==> src/rtl/reg_block_collector.sv <==
// Collects DEPTH words of WIDTH bits into one block register and hands the
// complete block downstream over a valid/ready handshake.
module reg_block_collector #(
  parameter  int WIDTH = 32,
  parameter  int DEPTH = 16,
  localparam int CNT_W = $clog2(DEPTH) + 1
) (
  input  logic                   CLK,
  input  logic                   RST,
  input  logic                   start,
  input  logic [WIDTH-1:0]       data_i,
  input  logic                   clear,
  output logic                   ready_o,
  output logic [WIDTH*DEPTH-1:0] block_o,
  output logic                   block_valid_o,
  input  logic                   block_ready_i,
  output logic [CNT_W-1:0]       word_cnt_o
);

  typedef enum logic [0:0] {
    FILL = 1'b0,
    FULL = 1'b1
  } state_t;

  state_t                 r_state;
  logic [CNT_W-1:0]       r_cnt;
  logic [WIDTH*DEPTH-1:0] r_block;
  logic                   w_last;

  assign w_last = (r_cnt == CNT_W'(DEPTH - 1));

  // Block assembly and handshake; clear beats every other input.
  always_ff @(posedge CLK or negedge RST) begin
    if (!RST) begin
      r_state <= FILL;
      r_cnt   <= '0;
      r_block <= '0;
    end else if (clear) begin
      r_state <= FILL;
      r_cnt   <= '0;
      r_block <= '0;
    end else begin
      case (r_state)
        FILL: begin
          if (start) begin
            // Slot k sits below k earlier words, so word 0 lands in the MSBs.
            for (int s = 0; s < DEPTH; s++) begin
              if (r_cnt == CNT_W'(s)) begin
                r_block[(DEPTH-1-s)*WIDTH +: WIDTH] <= data_i;
              end
            end
            if (w_last) begin
              r_cnt   <= '0;
              r_state <= FULL;
            end else begin
              r_cnt <= r_cnt + CNT_W'(1);
            end
          end
        end
        FULL: begin
          if (block_ready_i) begin
            r_state <= FILL;
          end
        end
        default: begin
          r_state <= FILL;
          r_cnt   <= '0;
        end
      endcase
    end
  end

  assign ready_o       = (r_state == FILL);
  assign block_valid_o = (r_state == FULL);
  assign block_o       = r_block;
  assign word_cnt_o    = r_cnt;

endmodule

==> config.mk <==
export PLATFORM = asap7
export DESIGN_NAME = reg_block_collector
export DESIGN_NICKNAME = d
export VERILOG_FILES = /design/src/rtl/reg_block_collector.sv
export SDC_FILE = /design/constraint.sdc
export NUM_CORES = 1
export LEC_CHECK = 0
export BUFFER_PORTS_ARGS = -buffer_cell BUFx2_ASAP7_75t_R
export CAP_MARGIN = 5
export CORE_ASPECT_RATIO = 1.5
export CORE_MARGIN = 0.5
export CORE_UTILIZATION = 56
export CORNER = TC
export CTS_BUF_LIST = BUFx8_ASAP7_75t_R
export DETAILED_ROUTE_END_ITERATION = 16
export PLACE_DENSITY = 0.82
export SLEW_MARGIN = 25
export SYNTH_ARGS = -nofsm -noshare
export SYNTH_HDL_FRONTEND = slang
export SYNTH_SLANG_ARGS = --single-unit
==> constraint.sdc <==
# times in ps, capacitances in fF
create_clock -name CLK -period 308 [get_ports CLK]
set_input_delay 0 -clock CLK [delete_from_list [all_inputs] [get_ports CLK]]
set_output_delay 0 -clock CLK [all_outputs]
set_load 2 [all_outputs]
==> results of run 1 <==
## power breakdown
part	internal (mW)	switching (mW)
clock network	0.792	0.690
logic	0.0975	0.282
registers	1.12	0.0149
total	2.01	0.987
## cells in the final DEF (no fill, tap or decap)
cell / n
AND3x1: 5
BUFx12: 1
BUFx8: 74
OR5x1: 2
INVx3: 1
AND4x1: 5
OA21x2: 2
NOR2x1: 2
AO21x1: 1
INVx1: 531
INVx5: 1
OR4x1: 9
BUFx2: 694
NAND2x1: 38
BUFx24: 2
DFFASRHQNx1: 518
OR3x1: 517
NOR2x2: 2
AND5x1: 7
TIEHIx1: 518
NAND2x2: 1
BUFx6f: 40
BUFx3: 63
OAI21x1: 512
OA211x2: 1
INVx2: 12
AND2x2: 6
XNOR2x2: 2
OR2x2: 64
## repair_timing
action                                  CTS  global route
endpoints found under the setup margin    0            62
hold buffers                            142             0
setup buffers                             0             4
endpoints found under the hold margin   923             0
## layer usage
layer / vias to the layer above / track usage, % / wire length [um]
M4: 419 / 5.667 / 1840
M3: 3243 / 36.44 / 5130
M7: - / 0 / 0
M2: 15590 / 39.50 / 2766
M6: 0 / 0.1502 / 11
M5: 4 / 4.023 / 367
M1: 9490 / - / -
## final cells by class
| class | count | area [sq um] | share of cell area (%) |
|---|---|---|---|
| Tie cell | 518 | 22.66 | 5.098 |
| Multi-Input combinational cell | 1176 | 118.7 | 26.70 |
| Sequential cell | 518 | 196.4 | 44.18 |
| Inverter | 520 | 22.88 | 5.147 |
| Clock inverter | 25 | 1.225 | 0.2756 |
| Clock buffer | 71 | 12.42 | 2.795 |
| Timing Repair Buffer | 803 | 63.57 | 14.30 |
| Tap cell | 228 | 6.648 | 1.496 |
## worst min path at each step
stage | startpoint | to | cells after the start
detailed placement | RST | block_o[359] | 1
global route | RST | block_o[280] | 6
global placement | RST | block_o[359] | 1
floorplan | RST | block_o[0] | 0
finish | clear | block_o[437] | 5
CTS | data_i[25] | block_o[121] | 7
## cells by family after synthesis
logic type                after synthesis  share of synthesized area (%)
buffers and inverters                 735                          11.34
and+or+nand+nor                       658                          16.37
DFF                                   518                          55.27
AOI/OAI and AO/OA                     516                          16.92
xor gates and xnor gates                2                        0.09029
other                                   1                        0.01231
## Yosys cell counts
cell,n
INVx5,1
AND2x2,6
INVx2,5
OA211x2,1
NAND2x2,1
AND3x1,5
NOR2x1,3
AND4x1,5
OR4x1,9
DFFASRHQNx1,518
BUFx3,69
OR3x1,517
OR2x2,64
INVx1,514
BUFx12f,3
OR5x1,2
BUFx2,141
OAI21x1,512
OA21x2,2
AO21x1,1
NOR2x2,1
TIEHIx1,1
NAND2x1,38
BUFx6f,2
AND5x1,7
XNOR2x2,2
## flip-flops by register name (all words and copies together) (netlist names)
register	count
block_o	512
block_valid_o	1
word_cnt_o	5
## per-stage QoR
step                worst slack (ps)  std cells  util (%)
finish                         1.161       3859     70.36
detailed placement             6.916       3617     66.46
floorplan                      18.89       2947         -
global placement               10.40       3617     66.46
global route                   1.296       3859     70.36
CTS                            1.996       3855     70.27
## worst reg2reg max path, stage delays in order (launching register included)
cell and delay (ps):
DFFASRHQNx1 81, AND2x2 37, BUFx3 26, AND5x1 31, BUFx6f 26, OR3x1 67
OAI21x1 13
==> results.md, run 1 <==
- Post-route cell area: 444.4 sq um
- Hold crit path type: in -> reg
- # clock sinks: 518
- Setup crit end: block_o[117]
- CTS tree: built
- Leak: 358.7 nW
- Total Routed Length: 10.12 mm
- Total CTS buffers: 54
- Number of diodes: 0
- Crit end category: flip-flop
- Reg2reg end: block_o[117]
- Routed vias/inst: 7.450
- Setup TNS: 0 ps
- DRC Markers: 0
- Power Total: 2.999 mW
- Achievable frequency: 3259 MHz
- Post-DRT Antenna Nets: 0
- Sequential share of the synthesized area: 55.27%
- Syn Inst Count: 2430
- Reg2reg setup slack: 1 ps
- Slowest Stage Delay on Critical Path: 81 ps
- PD cells: 6747 mW/mm^2
- Critical Path AT: 374 ps
- RSZ-0062 raised after global routing: no
- DR iter-0 viols: 725
- Worst setup SP type: flip-flop
- Largest net degree at the start of global routing: 192
- Leading area contributor after synthesis: DFFASRHQNx1
- DIE AREA: 686.8 sq um
- Clk buf depth: 3
- Post-synthesis register bit count: 518
- P&R area growth vs syn: 25.09%
- Worst Path Buf+Inv: 2
- CP startpoint: block_valid_o
- Final hold violations: 1
- Slowest CP cell: DFFASRHQNx1
- Vias: 28750
- WL/cell: 2.622 um
- Worst hold slack: -1.341 ps
- Placed cell area: 419.8 sq um
- I/O pin cnt: 556
- Worst slew pin tran: 378.5 ps
- Die Wd: 21.57 um
- Area contributors post-synth: DFFASRHQNx1 55%, OAI21x1 17%, OR3x1 13%
- Setup violations, final: 0
- Avg Inst Size Synth: 0.1462 sq um
- CTS H-Tree Depth: 2
- GRT Residual Overflow: 0
- R2R cell count: 6
- First-pass GRT wire length: 14.80 mm
- Maximum vdd drop: 3372 uV
- Library cells used by synthesis: 26
- Post-synth design cell area: 355.3 sq um
- Clock slew seen by the registers of the worst setup and hold paths: 17 ps
- First-pass detailed-route iteration total: 5
- Layout cell share with drive strength beyond 1: 26.60%
- Clock Latency Late Sink: 91 ps
- Max Cap Viol: 0
- Worst rel slew slack: -18.29%
- Fin crit share: 99.62%
- Critical path required time: 375 ps
- Critical path depth: 6
- DP Wirelength: 6.774 mm
- Fin Clk Skew: 7.290 ps
- Nets: 3628
- Critical path class: reg -> reg
- Placer's final routability congestion estimate: 0.6028
- CP Max Fanout: 32
- Critical-path cell list: AND2x2 -> BUFx3 -> AND5x1 -> BUFx6f -> OR3x1 -> OAI21x1
- Die H: 31.85 um
- Outcome: finished, violations left
- Synth top area share: 55.27%
- Port bufs: 555
- Initial Util: 56.25%
- Crit path max-delay family: simple AND/OR/NAND/NOR gates
- Placeable Area: 631.6 sq um
- GRT Overall Usage: 17.37%
- Final min period: 306.8 ps
- Vias in the first global route: 25730
- RR Startpoint: block_valid_o
- Max-slew violations: 105
- Synth Warn #: 1
- Failing checks: negative hold slack, max-slew violations
- Root Driver: BUFx8
- Fillers: 2940
- Row count: 114
Power figures use the tool's default switching activity.
==> run 2, diff against run 1 <==
Settings changed: MAX_ROUTING_LAYER set to M5, RECOVER_POWER set to 100.
==> run 2 against run 1 <==
Net effect:
- clock skew is 0.83 ps lower
- setup slack improved by 2.1 ps
- cell count barely moved
- the flow finishes with violations (max-slew violations)
- global-route usage increased by 5.2 points
- routed wire length is 0.56% lower
- sequential share of layout area hardly changed
- total power is essentially flat
- combinational power about the same
- clock-buffer cell count did not move
- worst hold slack better by 11 ps
==> results.md, run 2 (same netlist as run 1, synthesis figures left out) <==
- Placed cell area: 419.7 sq um (about the same)
- Outcome: finished, violations left
- Max-slew violations: 319 (+200%)
- Largest net degree at the start of global routing: 169 (-12%)
- Setup violations, final: 0 (unchanged)
- Routed vias/inst: 7.392 (-0.77%)
- P&R area growth vs syn: 25.14% (about the same)
- Critical path required time: 377 ps (+2 ps)
- Fillers: 2896 (-1.5%)
- Max reg flops: 512 (unchanged)
- Final cell count without fillers: 3861 (+0.052%)
- R2R cell count: 7 (+1)
- Hold crit path type: in -> reg
- Finished Core Util: 70.39% (about the same)
- Post-route cell area: 444.6 sq um (about the same)
- PD cells: 6745 mW/mm^2 (about the same)
- Failing checks: max-slew violations
- I/O pin cnt: 556 (unchanged)
- Setup TNS: 0 ps (unchanged)
- Final hold violations: 0 (-1)
- Row count: 114 (unchanged)
- Post-DRT Antenna Nets: 0 (unchanged)
- Final min period: 304.7 ps (-2.091 ps)
- DRC Markers: 0 (unchanged)
- First-pass detailed-route iteration total: 5 (unchanged)
- CTS tree: built
- M3 usage in global routing: 36.14% (-0.29 points)
- Worst rel slew slack: -30.36% (-12 points)
- First-pass GRT wire length: 14.87 mm (+0.48%)
- Fin Clk Skew: 6.457 ps (-0.8337 ps)
- Fin crit share: 98.94% (-0.68 points)
- CTS H-Tree Depth: 2 (unchanged)
- Most frequent cells in the layout: 705 x BUFx2, 533 x INVx1, 518 x DFFASRHQNx1, 518 x TIEHIx1, 517 x OR3x1
- Die H: 31.85 um (unchanged)
- CP Max Fanout: 32 (unchanged)
- Total Routed Length: 10.06 mm (-0.56%)
- Clock Latency Late Sink: 88 ps (-3 ps)
- DP Wirelength: 6.762 mm (-0.17%)
- WL/cell: 2.606 um (-0.61%)
- Routing usage on M4: 4.576% (-1.1 points)
- M2 Use GR: 41.07% (+1.6 points)
- # placed instances: 3618 (+0.028%)
- Number of diodes: 0 (unchanged)
- DR iter-0 viols: 1018 (+40%)
- Crit end category: flip-flop
- Maximum vdd drop: 3574 uV (+6.0%)
- # clock sinks: 518 (unchanged)
- Layout cell share with drive strength beyond 1: 26.56% (-0.042 points)
- Vias: 28540 (-0.72%)
- Die Wd: 21.57 um (unchanged)
- Max Cap Viol: 0 (unchanged)
- Initial Util: 56.25% (unchanged)
- Vias in the first global route: 25730 (+0.0039%)
- Port bufs: 555 (unchanged)
- Power Total: 2.999 mW (about the same)
- GRT Overall Usage: 22.59% (+5.2 points)
- Achievable frequency: 3281 MHz (+0.69%)
- Worst slew pin tran: 417.2 ps (+38.62 ps)
- Final setup margin: 3.251 ps (+2.091 ps)
- DP Worst Slack: 11.07 ps (+4.153 ps)
- Placer's final routability congestion estimate: 0.6600 (+9.5%)
- Critical Path AT: 374 ps (about the same)
- Top Usage Layer GRT: M2
- RSZ-0062 raised after global routing: yes
- Hold path cells: 7 (+2)
- GRT Residual Overflow: 0 (unchanged)
- Most common cell after layout, fill and taps aside: BUFx2
- Clock slew seen by the registers of the worst setup and hold paths: 16 ps (about the same)
- Leak: 359.1 nW (+0.12%)
- Nets: 3630 (+0.055%)
- Worst setup SP type: flip-flop
- DIE AREA: 686.8 sq um (unchanged)
- Placeable Area: 631.6 sq um (unchanged)
- Worst hold slack: 9.285 ps (+10.63 ps)
- Critical path class: reg -> reg
- Root Driver: BUFx8
- Reg2reg setup slack: 3 ps (+2 ps)
- Total CTS buffers: 54 (unchanged)
- Clk buf depth: 3 (unchanged)
## run 2: worst paths after layout
kind / endpoint / start
worst max-delay path: block_o[162] / block_valid_o
worst min-delay path: block_o[122] / data_i[26]
min in group asynchronous: block_o[298] / RST
max in group asynchronous: block_o[36] / RST
worst min register to register: block_o[379] / block_o[379]
worst max register to register: block_o[162] / block_valid_o
## run 2: power by group
group / internal [mW] / switching, mW / leakage (nW) / total [mW]
Clock: 0.794 / 0.692 / 17.9 / 1.49
Sequential: 1.12 / 0.0141 / 73.0 / 1.14
Combinational: 0.0971 / 0.281 / 268 / 0.379
## run 2: layout make-up
cell class / count / area (sq um) / share of cell area, %
clock buffers: 71 / 12.42 / 2.794
flip-flops and latches: 518 / 196.4 / 44.17
tie cells: 518 / 22.66 / 5.096
clock inverters: 25 / 1.254 / 0.2820
well taps: 228 / 6.648 / 1.495
multi-input cells: 1176 / 118.6 / 26.67
inverters: 520 / 22.88 / 5.145
repair buffers: 805 / 63.79 / 14.35
## run 2: layer usage
| layer | vias up | wire, um |
|---|---|---|
| M1 | 9494 | - |
| M2 | 15410 | 2844 |
| M3 | 3215 | 5072 |
| M4 | 421 | 1780 |
| M5 | 0 | 362 |
| M6 | 0 | 0 |
| M7 | - | 0 |
## run 2: worst max-delay path: stages, from the launching register on
cell and delay, ps:
DFFASRHQNx1 85, AND2x2 36, BUFx3 26, AND5x1 30
BUFx6f 30, OR3x1 39, OAI21x1 10, BUFx2 22
## run 2: timing repair
| item | CTS | global route |
|---|---|---|
| endpoints found under the hold margin | 891 | 0 |
| gates resized for setup | 0 | 3 |
| endpoints found under the setup margin | 0 | 16 |
| hold buffers | 141 | 0 |
| setup buffers | 0 | 3 |
==> run 3, diff against run 2 <==
Settings changed: MAX_ROUTING_LAYER M5 to unset, SLEW_MARGIN 25 to unset.
==> run 3 against run 2 <==
Net effect:
- the flow still finishes with violations (max-slew violations)
- via count grew 0.67%
- sequential power is essentially flat
- global-route usage shrank 5.2 points
- clock-buffer cell count is the same
- combinational power shrank 1%
- largest power group unchanged
==> results.md, run 3 (same netlist as run 1, synthesis figures left out) <==
- Layout cell share with drive strength beyond 1: 26.58% (about the same)
- Initial Util: 56.25% (unchanged)
- P&R area growth vs syn: 24.78%
- Hold crit path type: in -> reg
- Die H: 31.85 um (unchanged)
- Critical path class: reg -> reg
- First-pass detailed-route iteration total: 4 (-1)
- Root Driver: BUFx8
- Slowest Stage Delay on Critical Path: 80 ps (-4 ps)
- RR Startpoint: block_valid_o
- CTS tree: built
- CP Max Fanout: 32 (unchanged)
- Clock Latency Late Sink: 91 ps (+4 ps)
- Nets: 3628 (-0.055%)
- Final hold violations: 0 (unchanged)
- Vias: 28730 (+0.67%)
- Finished Core Util: 70.18% (-0.21 points)
- Reg2reg setup slack: 1 ps (-2 ps)
- Worst setup SP type: flip-flop
- Worst rel slew slack: -2.231% (+28 points)
- Worst Path Buf+Inv: 2 (-1)
- Clk buf depth: 3 (unchanged)
- Outcome: finished, violations left
- Routed vias/inst: 7.445 (+0.72%)
- Critical-path cell list: AND2x2 -> BUFx3 -> AND5x1 -> BUFx6f -> OR3x1 -> OAI21x1
- RSZ-0062 raised after global routing: no
- Reg2reg end: block_o[117]
- DR iter-0 viols: 691 (-32%)
- Crit end category: flip-flop
- Total Routed Length: 10.12 mm (+0.57%)
- Setup TNS: 0 ps (unchanged)
- Max-slew violations: 19 (-94%)
- Worst min-delay path startpoint: clear
- Most common cell after layout, fill and taps aside: BUFx2
- Critical Path AT: 374 ps (about the same)
- GRT Residual Overflow: 0 (unchanged)
- Failing checks: max-slew violations
- Fillers: 2958 (+2.1%)
- Max Cap Viol: 0 (unchanged)
- I/O pin cnt: 556 (unchanged)
- Final min period: 307.0 ps (+2.213 ps)
- Row count: 114 (unchanged)
- Slowest CP cell: DFFASRHQNx1
- Critical path required time: 375 ps (-2 ps)
- Number of diodes: 0 (unchanged)
- Total CTS buffers: 54 (unchanged)
- Clock slew seen by the registers of the worst setup and hold paths: 16 ps (about the same)
- Most frequent cells in the layout: 721 x BUFx2, 531 x INVx1, 518 x DFFASRHQNx1, 518 x TIEHIx1, 517 x OR3x1
- DRC Markers: 0 (unchanged)
- Port bufs: 555 (unchanged)
- Fin Clk Skew: 7.225 ps (+0.7685 ps)
- Leak: 355.9 nW (-0.89%)
- Placer's final routability congestion estimate: 0.6028 (-8.7%)
- Worst slew pin tran: 327.1 ps (-90.02 ps)
- Crit path max-delay family: simple AND/OR/NAND/NOR gates
- Post-DRT Antenna Nets: 0 (unchanged)
- Hold path cells: 5 (-2)
- WHS Endpoint: block_o[437]
- Achievable frequency: 3258 MHz (-0.72%)
- Largest net degree at the start of global routing: 192 (+14%)
- CTS H-Tree Depth: 2 (unchanged)
- Vias in the first global route: 25730 (-0.0039%)
- # clock sinks: 518 (unchanged)
- # placed instances: 3617 (-0.028%)
- DIE AREA: 686.8 sq um (unchanged)
- WL/cell: 2.622 um (+0.62%)
- Placeable Area: 631.6 sq um (unchanged)
- R2R cell count: 6 (-1)
- GRT Overall Usage: 17.37% (-5.2 points)
- Setup violations, final: 0 (unchanged)
- Die Wd: 21.57 um (unchanged)
- First-pass GRT wire length: 14.80 mm (-0.48%)
- PD cells: 6752 mW/mm^2 (+0.10%)
- Fin crit share: 99.66% (+0.72 points)
- DP Worst Slack: 6.916 ps (-4.153 ps)
- Register area: 196.4 sq um (unchanged)
- Footprint of the multi-input gates: 118.6 sq um (unchanged)
- Final setup margin: 1.039 ps (-2.213 ps)
- Final cell count without fillers: 3859 (-0.052%)
- Maximum vdd drop: 3371 uV (-5.7%)
- DP Wirelength: 6.774 mm (+0.17%)
- Max reg flops: 512 (unchanged)
## run 3: cell count changes in the layout (fill, tap and decap cells not counted), sizes merged
cell / change
BUF: -2
## run 3: routing by layer
metal  GRT usage, %  vias to the layer above  wire [um]
M7                0                        -          0
M3            36.44                     3274       5120
M5            4.023                        6        371
M6           0.1502                        0         15
M1                -                     9490          -
M2            39.50                    15550       2784
M4            5.667                      416       1825
## run 3: worst register-to-register path: cells and delay by family (launching register included)
| kind | cells | stage delay (ps) |
|---|---|---|
| flops | 1 | 80 |
| buf+inv | 2 | 52 |
| simple gates | 3 | 137 |
| compound gates | 1 | 13 |
## run 3: what timing repair did
action,CTS,global route
setup buffers,0,4
endpoints found under the hold margin,923,0
hold buffers,142,0
setup endpoints to repair,0,62
## run 3: final cells by class
class	count	area share [%]
Tap cell	228	1.500
Multi-Input combinational cell	1176	26.75
Clock buffer	71	2.802
Clock inverter	25	0.2763
Tie cell	518	5.111
Sequential cell	518	44.30
Inverter	520	5.161
Timing Repair Buffer	803	14.10
## run 3: how the worst max path moves through the flow
stage	depth (start not counted)	slack (ps)	from	endpoint
finish	6	1	block_valid_o	block_o[117]
global route	6	0.7	block_valid_o	block_o[93]
CTS	6	2	block_valid_o	block_o[93]
detailed placement	6	7	block_valid_o	block_o[87]
global placement	6	10	block_valid_o	block_o[93]
floorplan	7	19	block_valid_o	block_o[64]
## run 3: metrics by stage
step	hold slack (ps)	instance area, sq um	power (mW)
finish	1.506	443.3	2.993
global route	4.058	443.3	3.066
CTS	0.03143	443.9	2.983
detailed placement	18.22	419.8	1.502
global placement	19.05	419.8	1.498
floorplan	-21.16	377.9	1.387
## run 3: power by group
group          internal (mW)  switching [mW]
clock                  0.792           0.690
sequential              1.12          0.0149
combinational         0.0938           0.281
total                   2.01           0.986
